<file path="src/rtl/apb_pkg.sv">
// rtl/apb_pkg.sv - shared APB widths and requester state encoding
package apb_pkg;

  localparam int APB_ADDR_WIDTH = 8;
  localparam int APB_DATA_WIDTH = 32;

  localparam logic [1:0] ST_IDLE   = 2'd0;
  localparam logic [1:0] ST_SETUP  = 2'd1;
  localparam logic [1:0] ST_ACCESS = 2'd2;
  localparam logic [1:0] ST_RESP   = 2'd3;

  typedef enum logic [1:0] {
    IDLE   = ST_IDLE,
    SETUP  = ST_SETUP,
    ACCESS = ST_ACCESS,
    RESP   = ST_RESP
  } apb_state_e;

endpackage

</file>
<file path="src/rtl/apb_cmd_master.sv">
// rtl/apb_cmd_master.sv - valid/ready command stream to single APB transfers
// One transfer in flight; ACCESS wait is bounded by TIMEOUT_CYCLES (0 disables).
module apb_cmd_master
  import apb_pkg::*;
#(
  parameter int ADDR_WIDTH     = APB_ADDR_WIDTH,
  parameter int DATA_WIDTH     = APB_DATA_WIDTH,
  parameter int TIMEOUT_CYCLES = 16
) (
  input  logic                  PCLK,
  input  logic                  PRESET,
  input  logic                  cmd_valid,
  output logic                  cmd_ready,
  input  logic                  cmd_write,
  input  logic [ADDR_WIDTH-1:0] cmd_addr,
  input  logic [DATA_WIDTH-1:0] cmd_wdata,
  output logic                  rsp_valid,
  input  logic                  rsp_ready,
  output logic [DATA_WIDTH-1:0] rsp_rdata,
  output logic                  rsp_slverr,
  output logic                  rsp_timeout,
  output logic                  PSEL,
  output logic                  PENABLE,
  output logic                  PWRITE,
  output logic [ADDR_WIDTH-1:0] PADDR,
  output logic [DATA_WIDTH-1:0] PWDATA,
  input  logic [DATA_WIDTH-1:0] PRDATA,
  input  logic                  PREADY,
  input  logic                  PSLVERR
);

  localparam int CNT_W = (TIMEOUT_CYCLES > 0) ? $clog2(TIMEOUT_CYCLES + 1) : 1;
  // Abort when the count is about to reach the limit on this stalled cycle
  localparam logic [CNT_W-1:0] CNT_LAST = (TIMEOUT_CYCLES > 0) ? CNT_W'(TIMEOUT_CYCLES - 1) : '0;

  apb_state_e            state_q, state_d;
  logic [CNT_W-1:0]      cnt_q;
  logic                  pwrite_q;
  logic [ADDR_WIDTH-1:0] paddr_q;
  logic [DATA_WIDTH-1:0] pwdata_q;
  logic [DATA_WIDTH-1:0] rdata_q;
  logic                  slverr_q;
  logic                  timeout_q;
  logic                  accept;
  logic                  complete;
  logic                  abort;

  always_comb begin
    state_d   = state_q;
    cmd_ready = 1'b0;
    PSEL      = 1'b0;
    PENABLE   = 1'b0;
    rsp_valid = 1'b0;
    accept    = 1'b0;
    complete  = 1'b0;
    abort     = 1'b0;
    case (state_q)
      IDLE: begin
        cmd_ready = !PRESET;
        if (cmd_valid && !PRESET) begin
          accept  = 1'b1;
          state_d = SETUP;
        end
      end
      SETUP: begin
        PSEL    = 1'b1;
        state_d = ACCESS;
      end
      ACCESS: begin
        PSEL    = 1'b1;
        PENABLE = 1'b1;
        if (PREADY) begin
          complete = 1'b1;
          state_d  = RESP;
        end else if ((TIMEOUT_CYCLES > 0) && (cnt_q == CNT_LAST)) begin
          abort   = 1'b1;
          state_d = RESP;
        end
      end
      RESP: begin
        rsp_valid = 1'b1;
        if (rsp_ready) state_d = IDLE;
      end
      default: state_d = IDLE;
    endcase
  end

  always_ff @(posedge PCLK) begin
    if (PRESET) begin
      state_q   <= IDLE;
      cnt_q     <= '0;
      pwrite_q  <= 1'b0;
      paddr_q   <= '0;
      pwdata_q  <= '0;
      rdata_q   <= '0;
      slverr_q  <= 1'b0;
      timeout_q <= 1'b0;
    end else begin
      state_q <= state_d;
      if (accept) begin
        pwrite_q <= cmd_write;
        paddr_q  <= cmd_addr;
        pwdata_q <= cmd_wdata;
        cnt_q    <= '0;
      end else if ((state_q == ACCESS) && !PREADY && (TIMEOUT_CYCLES > 0)) begin
        cnt_q <= cnt_q + 1'b1;
      end
      if (complete) begin
        rdata_q   <= pwrite_q ? '0 : PRDATA;
        slverr_q  <= PSLVERR;
        timeout_q <= 1'b0;
      end else if (abort) begin
        rdata_q   <= '0;
        slverr_q  <= 1'b1;
        timeout_q <= 1'b1;
      end
    end
  end

  // Address/data registers double as the APB bus so they hold between transfers
  assign PWRITE      = pwrite_q;
  assign PADDR       = paddr_q;
  assign PWDATA      = pwdata_q;
  assign rsp_rdata   = rdata_q;
  assign rsp_slverr  = slverr_q;
  assign rsp_timeout = timeout_q;

endmodule

</file>
<file path="config.mk">
export PLATFORM = ihp-sg13g2
export DESIGN_NAME = apb_cmd_master
export DESIGN_NICKNAME = d
export VERILOG_FILES = /design/src/rtl/apb_pkg.sv /design/src/rtl/apb_cmd_master.sv
export SDC_FILE = /design/constraint.sdc
export NUM_CORES = 1
export LEC_CHECK = 0
export BUFFER_PORTS_ARGS = -buffer_cell sg13g2_buf_2
export CORE_UTILIZATION = 50
export CTS_CLUSTER_DIAMETER = 100
export DETAILED_ROUTE_END_ITERATION = 10
export MAX_ROUTING_LAYER = Metal4
export PLACE_DENSITY = 0.82
export SLEW_MARGIN = 5
export SYNTH_ARGS = -nofsm -noshare
export SYNTH_HDL_FRONTEND = slang
export SYNTH_SLANG_ARGS = --single-unit
</file>
<file path="constraint.sdc">
create_clock -name PCLK -period 2.4 [get_ports PCLK]
set_input_delay 0.48 -clock PCLK [delete_from_list [all_inputs] [get_ports PCLK]]
set_output_delay 0.48 -clock PCLK [all_outputs]
set_load 0.01 [all_outputs]
</file>
==> results.ini, run 1 <==
[critical_path]
cp.required_ns=1.92
r2r_slack_ns=0.88
crit_family=buffers and inverters
r2r-end=rsp_rdata[6]
slowest_delay_ns=0.28
end_kind=primary output
worst-path-max-fanout=7
crit_arrival_ns=1.11
cp-start-kind=flip-flop
crit_type=reg -> out
r2r_cells=5
timing.rr.start=state_q[1]
crit_path_top_delay_cell=nor3_2
path_cells=buf_1 > nor3_2 > buf_2
crit_buf_inv=2

[floorplanning]
initial_utilization_pct=51.7
fp.dieW_um=152
coreArea_um2=13200
io_pins=158
taps=0
row_count=30
fp.dieH_um=152
die-area_um2=23000

[logic_synthesis]
netlist_area_um2=6810
yosys_warnings=1
synth-seq-cells=82
yosysSeqAreaShare_pct=59.0
postSynthAreaPerCell_um2=17.5
synth_cells=389
synth.distinct_cells=29

[power]
power_density_nw_per_um2=341
ir_worst_vdd_uv=3760
p_leak_uw=0.300

[final_layout]
drive_gt1_share_pct=27.4
multi_input_area_um2=2150
fillers=629
diodes=0
post-route-cell-area_um2=9260
layout.nets=735
regArea_um2=4020
area_growth_pct=36.0
postLayoutCoreUtil_pct=70.3

[clocking]
cts.sink_count=82
cts_max_level=4
clk_pin_slew_ns=0.04
ctsResizeCount=0
cts.path.max_buffers=2
cts_buffers=17
cts_root_buffer=buf_4
clk_latency_ns=0.33
cts_setup_buffers=0
cts_tree=built
cts_hold_buf=0

[placed_design]
place_area_um2=8790
place_hpwl_mm=12.7
place.gp.congestion=0.717
io_buffer_count=157

[route]
metal2_length_mm=8.03
wl_metal3_mm=7.28
drt-pass1-iter-count=4
metal4_length_um=289
drtIter0Drc=159
wl_per_cell_um=23.4
drc=0
antenna_left=0
via_count=3524
wl_mm=15.6
via_per_inst=5.28

[timing]
tightestPinTransition_ns=0.370
setup_viol=0
fmax_mhz=629
slew_headroom_pct=85.3
rsz0062_at_grt=no
drv_fanout=1
timing.final.crit_share_pct=66.2
hold_viol=0
slew_violations=0
clock-skew-final_ns=0.00303
fin_crit_ns=1.59
fin_setup_tns_ns=0

[global_routing]
antenna_found_initial=0
grt_use_total_pct=13.0
grt_pass1_vias=3724
grt_max_degree=17
grt_pass1_wl_mm=24.7
gr-total-overflow=0

[run]
cap_violations=0

[status]
violations=fanout limit
outcome=finished with violations

[min_path]
min_delay_worst_endpoint=PWDATA[19]
worstHoldPathCells=2
hp-class=reg -> reg
min_from=PWDATA[19]

## per-layer routing
layer / part of all wire [%] / track usage [%] / vias to the layer above
Metal4: 1.9 / 0 / 0
Metal5: 0 / - / -
Metal3: 47 / 15.0 / 66
Metal2: 52 / 23.3 / 1569
Metal1: - / - / 1889
## placed cells by master (no fill, tap or decap)
cell type,synthesis,final
buf_8,5,16
and2_1,2,2
nor3_2,2,2
or3_1,2,2
dfrbpq_1,82,82
nand3b_1,3,3
inv_2,1,1
xor2_1,1,1
nand2b_1,4,4
nor2_1,2,2
buf_4,1,1
nand2_1,3,3
tiehi,1,82
or4_1,1,1
nand3_1,74,74
nor3_1,2,2
o21ai_1,78,78
or2_2,1,1
mux2_1,1,1
nand4_1,33,33
or2_1,1,1
buf_1,23,46
inv_1,44,58
a21oi_1,7,7
or3_2,3,3
nor2b_1,1,1
buf_2,9,159
a221oi_1,1,1
a21o_1,1,1
## layout make-up
cell class,instances,share of cell area (%)
sequential,82,43.4
clock inverter,14,0.823
clock buffer,17,4.23
timing repair buffer,205,19.2
multi-input combinational,223,23.3
tie,82,6.43
inverter,45,2.67
## registers in the layout, indices dropped and copies added, names as in the netlist
signal       count
rsp_timeout      1
PWDATA          32
cnt_q            5
state_q          2
rsp_rdata       32
PADDR            8
rsp_slverr       1
PWRITE           1
## worst register-to-register path, stage by stage (launching register included)
cell and delay, ns:
dfrbpq_1 0.28, nand3b_1 0.31, nor3_2 0.31, buf_1 0.20, buf_1 0.20, o21ai_1 0.10
## metrics by stage
step / total power [uW] / setup slack (ns) / std cells / hold WS (ns)
2_1_floorplan: 2140 / 1.01 / 470 / 0.288
3_3_place_gp: 2280 / 0.818 / 637 / 0.285
3_5_place_dp: 2290 / 0.737 / 637 / 0.290
4_1_cts: 3170 / 0.790 / 668 / 0.299
5_1_grt: 3270 / 0.662 / 668 / 0.281
6_report: 3150 / 0.810 / 668 / 0.296
## how the worst max path moves through the flow
stage	start	endpoint	slack (ns)	depth (start not counted)
floorplan	PRESET	cmd_ready	1.01	3
global placement	PRESET	PWDATA[15]	0.82	7
detailed placement	PRESET	PWDATA[1]	0.74	7
CTS	state_q[0]	cmd_ready	0.79	3
global route	state_q[1]	rsp_rdata[10]	0.66	5
finish	state_q[0]	cmd_ready	0.81	3
## report_power, final
group	total [uW]	switching [uW]	internal, uW
sequential	1980	28.2	1950
clock	882	362	519
combinational	295	174	120
## cells by family (layout without fill, tap and decap cells)
family | after synthesis | count (layout) | synth area share (%)
other cells | 1 | 82 | 0.107
xor+xnor | 1 | 1 | 0.213
buf+inv | 83 | 281 | 9.22
compound gates | 87 | 87 | 11.7
mux | 1 | 1 | 0.267
flops | 82 | 82 | 59.0
simple gates | 134 | 134 | 19.4
## Yosys cell counts
cell type / instances / share of area (%)
a21o_1: 1 / 0.19
a21oi_1: 7 / 0.93
a221oi_1: 1 / 0.21
and2_1: 2 / 0.27
buf_1: 23 / 2.5
buf_2: 9 / 1.2
buf_4: 1 / 0.21
buf_8: 5 / 1.7
dfrbpq_1: 82 / 59
inv_1: 44 / 3.5
inv_2: 1 / 0.11
mux2_1: 1 / 0.27
nand2_1: 3 / 0.32
nand2b_1: 4 / 0.53
nand3_1: 74 / 9.9
nand3b_1: 3 / 0.56
nand4_1: 33 / 5.3
nor2_1: 2 / 0.21
nor2b_1: 1 / 0.13
nor3_1: 2 / 0.27
nor3_2: 2 / 0.48
o21ai_1: 78 / 10
or2_1: 1 / 0.13
or2_2: 1 / 0.16
or3_1: 2 / 0.37
or3_2: 3 / 0.64
or4_1: 1 / 0.21
tiehi: 1 / 0.11
xor2_1: 1 / 0.21
Power figures use the tool's default switching activity.
==> inputs of run 2 (changes only) <==
clock period = 1.65 ns   (was 2.4 ns; I/O delays follow)
==> results.ini, run 2 (synthesis gave the netlist of run 1 again) <==
[final_layout]
area_growth_pct=36.6  ; was 36.0%
final_cell_mix=buf_2, dfrbpq_1, tiehi  ; unchanged
final_common_cell=buf_2  ; unchanged
diodes=0  ; unchanged
drive_gt1_share_pct=28.0  ; was 27.4%
layout.nets=739  ; was 735

[critical_path]
crit_arrival_ns=1.13  ; was 1.11 ns
worst-path-max-fanout=8  ; was 7
slowest_delay_ns=0.29  ; was 0.28 ns
cp.required_ns=1.32  ; was 1.92 ns
crit_family=buffers and inverters  ; unchanged
end_kind=primary output  ; unchanged
crit_type=reg -> out  ; unchanged
cp-start-kind=flip-flop  ; unchanged
path_cells=nand2b_2 > inv_2 > buf_1 > buf_2  ; was buf_1 > nor3_2 > buf_2
crit_buf_inv=3  ; was 2
r2r_slack_ns=0.38  ; was 0.88 ns
crit_path_top_delay_cell=dfrbpq_1  ; was nor3_2

[timing]
rsz0062_at_grt=no  ; unchanged
tightestPinTransition_ns=0.311  ; was 0.370 ns
slew_headroom_pct=87.6  ; was 85.3%
timing.final.crit_share_pct=88.5
drv_fanout=1  ; unchanged
fmax_mhz=685
clock-skew-final_ns=0.00750  ; was 0.00303 ns
fin_crit_ns=1.46
slew_violations=0  ; unchanged
setup_viol=0  ; unchanged
fin_setup_tns_ns=0  ; unchanged
hold_viol=0  ; unchanged

[clocking]
cts.path.max_buffers=2  ; unchanged
cts_hold_buf=0  ; unchanged
cts_max_level=4  ; unchanged
cts_tree=built  ; unchanged
clk_latency_ns=0.33  ; about the same
cts_setup_buffers=0  ; unchanged
cts_root_buffer=buf_4  ; unchanged
clk_pin_slew_ns=0.04  ; about the same
cts_buffers=17  ; unchanged
cts.sink_count=82  ; unchanged

[global_routing]
grt_pass1_vias=3810  ; was 3724
grt_max_degree=17  ; unchanged
gr-total-overflow=0  ; unchanged
grt_pass1_wl_mm=25.1  ; was 24.7 mm
antenna_found_initial=0  ; unchanged
grt_use_total_pct=13.2  ; was 13.0%

[route]
antenna_left=0  ; unchanged
wl_per_cell_um=23.9  ; was 23.4 um
wl_mm=16.0  ; was 15.6 mm
drtIter0Drc=245  ; was 159
metal4_length_um=279  ; was 289 um
metal2_length_mm=8.25  ; was 8.03 mm
via_per_inst=5.30  ; was 5.28
wl_metal3_mm=7.51  ; was 7.28 mm
via_count=3563  ; was 3524
drc=0  ; unchanged
drt-pass1-iter-count=4  ; unchanged

[floorplanning]
die-area_um2=23000  ; unchanged
row_count=30  ; unchanged
io_pins=158  ; unchanged
fp.dieH_um=152  ; unchanged
initial_utilization_pct=51.7  ; unchanged
taps=0  ; unchanged
coreArea_um2=13200  ; unchanged
fp.dieW_um=152  ; unchanged

[placed_design]
place.gp.congestion=0.740  ; was 0.717
place_hpwl_mm=13.2  ; was 12.7 mm
io_buffer_count=157  ; unchanged

[power]
ir_worst_vdd_uv=6900  ; was 3760 uV
power_density_nw_per_um2=495  ; was 341 nW/um2
p_leak_uw=0.294  ; was 0.300 uW
p_total_uw=4610  ; was 3150 uW

[min_path]
hp-class=in -> reg  ; was reg -> reg

[status]
violations=fanout limit  ; unchanged
outcome=finished with violations  ; unchanged

[run]
cap_violations=0  ; unchanged

run 2: cell count changes in the layout (fill, tap and decap cells not counted), sizes merged:
cell  before  now
buf      222  226
run 2: worst paths after layout:
kind / start / to / cells past startpoint
worst max register to register: state_q[1] / rsp_rdata[6] / 5
worst min-delay path: cmd_wdata[30] / PWDATA[30] / 3
worst max-delay path: state_q[1] / PENABLE / 4
worst min register to register: rsp_rdata[28] / rsp_rdata[28] / 2
run 2: metrics by stage:
step	utilization (%)	hold slack, ns	setup WS (ns)	cells	cell area, um2
after floorplan	-	0.288	0.562	470	7390
after global placement	67.0	0.285	0.425	641	8830
after detailed placement	67.0	0.289	0.325	641	8830
after CTS	70.6	0.141	0.0986	672	9290
after global routing	70.6	0.120	0.0707	672	9300
final	70.6	0.157	0.190	672	9300
run 2: power by group:
part	switching, uW	internal [uW]	total, uW
Sequential	43.1	2830	2880
Clock	538	756	1290
Combinational	256	179	435
Total	837	3770	4610
run 2: area by class of cell:
class                      count  area [um2]
tie                           82         595
clock buffer                  17         392
inverter                      45         247
timing repair buffer         209        1810
fill                         638        3870
clock inverter                14        76.2
sequential                    82        4020
multi-input combinational    223        2160
run 2: worst register-to-register path, delay by kind of cell, from the launching register on:
| family | cells | stage delay (ns) |
|---|---|---|
| simple gates | 2 | 0.42 |
| compound gates | 1 | 0.09 |
| buf+inv | 2 | 0.35 |
| flops | 1 | 0.29 |
run 2: layer usage:
layer   share of wire [%]  global-route usage [%]
Metal4                1.7                       0
Metal3                 47                    15.7
Metal5                  0                       -
Metal2                 51                    23.2
run 2: timing repair:
item                                   in CTS  in global routing
resized for setup                           0                  1
endpoints found under the hold margin       0                  0
setup endpoints to repair                   0                  1
==> inputs of run 3 (changes only) <==
SETUP_SLACK_MARGIN = 0.2   (was default)
SLEW_MARGIN = 15   (was 5)
clock period = 1.9 ns   (was 1.65 ns; I/O delays follow)
==> results.ini, run 3 (synthesis gave the netlist of run 1 again) <==
[placed_design]
placedCellCount=639  ; was 641
place.gp.congestion=0.730  ; was 0.740
place_hpwl_mm=12.7  ; was 13.2 mm
io_buffer_count=157  ; unchanged

[min_path]
worstHoldPathCells=3  ; unchanged
min_from=cmd_wdata[27]  ; was cmd_wdata[30]
min_delay_worst_endpoint=PWDATA[27]  ; was PWDATA[30]
hp-class=in -> reg  ; unchanged

[route]
wl_per_cell_um=23.5  ; was 23.9 um
drtIter0Drc=246  ; was 245
antenna_left=0  ; unchanged
drt-pass1-iter-count=4  ; unchanged
via_count=3524  ; was 3563
drc=0  ; unchanged
wl_mm=15.7  ; was 16.0 mm
via_per_inst=5.26  ; was 5.30

[clocking]
clk_latency_ns=0.33  ; about the same
cts.path.max_buffers=2  ; unchanged
cts_setup_buffers=0  ; unchanged
clk_pin_slew_ns=0.04  ; about the same
ctsResizeCount=0  ; unchanged
cts_hold_buf=0  ; unchanged
cts_root_buffer=buf_4  ; unchanged
cts_buffers=17  ; unchanged
cts_max_level=4  ; unchanged
cts.sink_count=82  ; unchanged
cts_tree=built  ; unchanged

[timing]
fin_setup_tns_ns=0  ; unchanged
slew_violations=0  ; unchanged
slew_headroom_pct=87.2  ; was 87.6%
drv_fanout=1  ; unchanged
fmax_mhz=682
setup_viol=0  ; unchanged
rsz0062_at_grt=no  ; unchanged
timing.final.crit_share_pct=77.2
fin_crit_ns=1.47
clock-skew-final_ns=0.00563  ; was 0.00750 ns
tightestPinTransition_ns=0.322  ; was 0.311 ns
hold_viol=0  ; unchanged

[critical_path]
crit_type=reg -> out  ; unchanged
worst-path-max-fanout=7  ; was 8
end_kind=primary output  ; unchanged
cp-start-kind=flip-flop  ; unchanged
cp.required_ns=1.52  ; was 1.32 ns
crit_arrival_ns=1.09  ; was 1.13 ns
timing.rr.start=state_q[0]  ; was state_q[1]
r2r_slack_ns=0.52  ; was 0.38 ns
r2r-end=rsp_rdata[19]  ; was rsp_rdata[6]
r2r_cells=7  ; was 5

[final_layout]
layout.nets=737  ; was 739
final_cell_mix=buf_2, dfrbpq_1, tiehi  ; unchanged
finalNonFillerCells=670  ; was 672
fillers=638  ; unchanged
area_growth_pct=36.2  ; was 36.6%
final_common_cell=buf_2  ; unchanged
diodes=0  ; unchanged
drive_gt1_share_pct=27.3  ; was 28.0%

[status]
violations=fanout limit  ; unchanged
outcome=finished with violations  ; unchanged

[floorplanning]
coreArea_um2=13200  ; unchanged
io_pins=158  ; unchanged
fp.dieW_um=152  ; unchanged
row_count=30  ; unchanged
die-area_um2=23000  ; unchanged
initial_utilization_pct=51.7  ; unchanged
fp.dieH_um=152  ; unchanged
taps=0  ; unchanged

[power]
pwr-share-clk_pct=28.1  ; about the same
combPwrFrac_pct=9.4  ; about the same
power_density_nw_per_um2=431  ; was 495 nW/um2
p_total_uw=3990  ; was 4610 uW
power.internal_uw=3270  ; was 3770 uW
switching_share_pct=18.1  ; was 18.2%
p_leak_uw=0.298  ; was 0.294 uW
share_seq_of_total_power_pct=62.5  ; about the same
ir_worst_vdd_uv=3150  ; was 6900 uV
p_switching_uw=722  ; was 837 uW

[global_routing]
grt_use_total_pct=12.9  ; was 13.2%
grt_pass1_wl_mm=24.5  ; was 25.1 mm
antenna_found_initial=0  ; unchanged
grt_pass1_vias=3773  ; was 3810
gr-total-overflow=0  ; unchanged
grt_max_degree=17  ; unchanged

[run]
cap_violations=0  ; unchanged

-- run 3: metal layers --
metal	track usage (%)	up-vias	wire, um
Metal2	22.8	1579	8090
Metal5	-	-	0
Metal3	15.2	55	7440
Metal1	-	1890	-
Metal4	0	0	209
-- run 3: worst max-delay path by stage --
stage,startpoint,to,slack [ns],cells after the start
6_report,state_q[0],cmd_ready,0.43,3
3_3_place_gp,PRESET,PADDR[6],0.57,6
5_1_grt,state_q[0],cmd_ready,0.33,3
2_1_floorplan,PRESET,cmd_ready,0.71,3
3_5_place_dp,PRESET,rsp_rdata[17],0.51,7
4_1_cts,state_q[0],cmd_ready,0.41,3
-- run 3: layout make-up --
class	count	area, um2	area share [%]
flip-flops and latches	82	4020	43.3
multi-input cells	223	2150	23.2
repair buffers	207	1790	19.3
tie cells	82	595	6.42
clock buffers	17	392	4.23
inverters	45	247	2.66
clock inverters	14	76.2	0.822
-- run 3: worst max-delay path, stage by stage (launching register included) --
cell and delay [ns]:
dfrbpq_1 0.21, buf_1 0.13, nor3_2 0.25, buf_2 0.16
-- run 3: power groups by stage --
stage / sequential (uW) / combinational (uW) / clock (uW)
floorplan: 2530 / 178 / 0
global placement: 2520 / 359 / 0
detailed placement: 2520 / 369 / 0
CTS: 2500 / 371 / 1140
global route: 2500 / 416 / 1210
finish: 2500 / 375 / 1120
-- run 3: metrics by stage --
step                worst slack, ns  hold slack (ns)  instance area [um2]  util (%)
floorplan                     0.712            0.288                 7390         -
global placement              0.568            0.284                 8800      66.8
detailed placement            0.508            0.288                 8800      66.8
CTS                           0.409            0.198                 9270      70.4
global route                  0.333            0.189                 9270      70.4
finish                        0.433            0.210                 9270      70.4
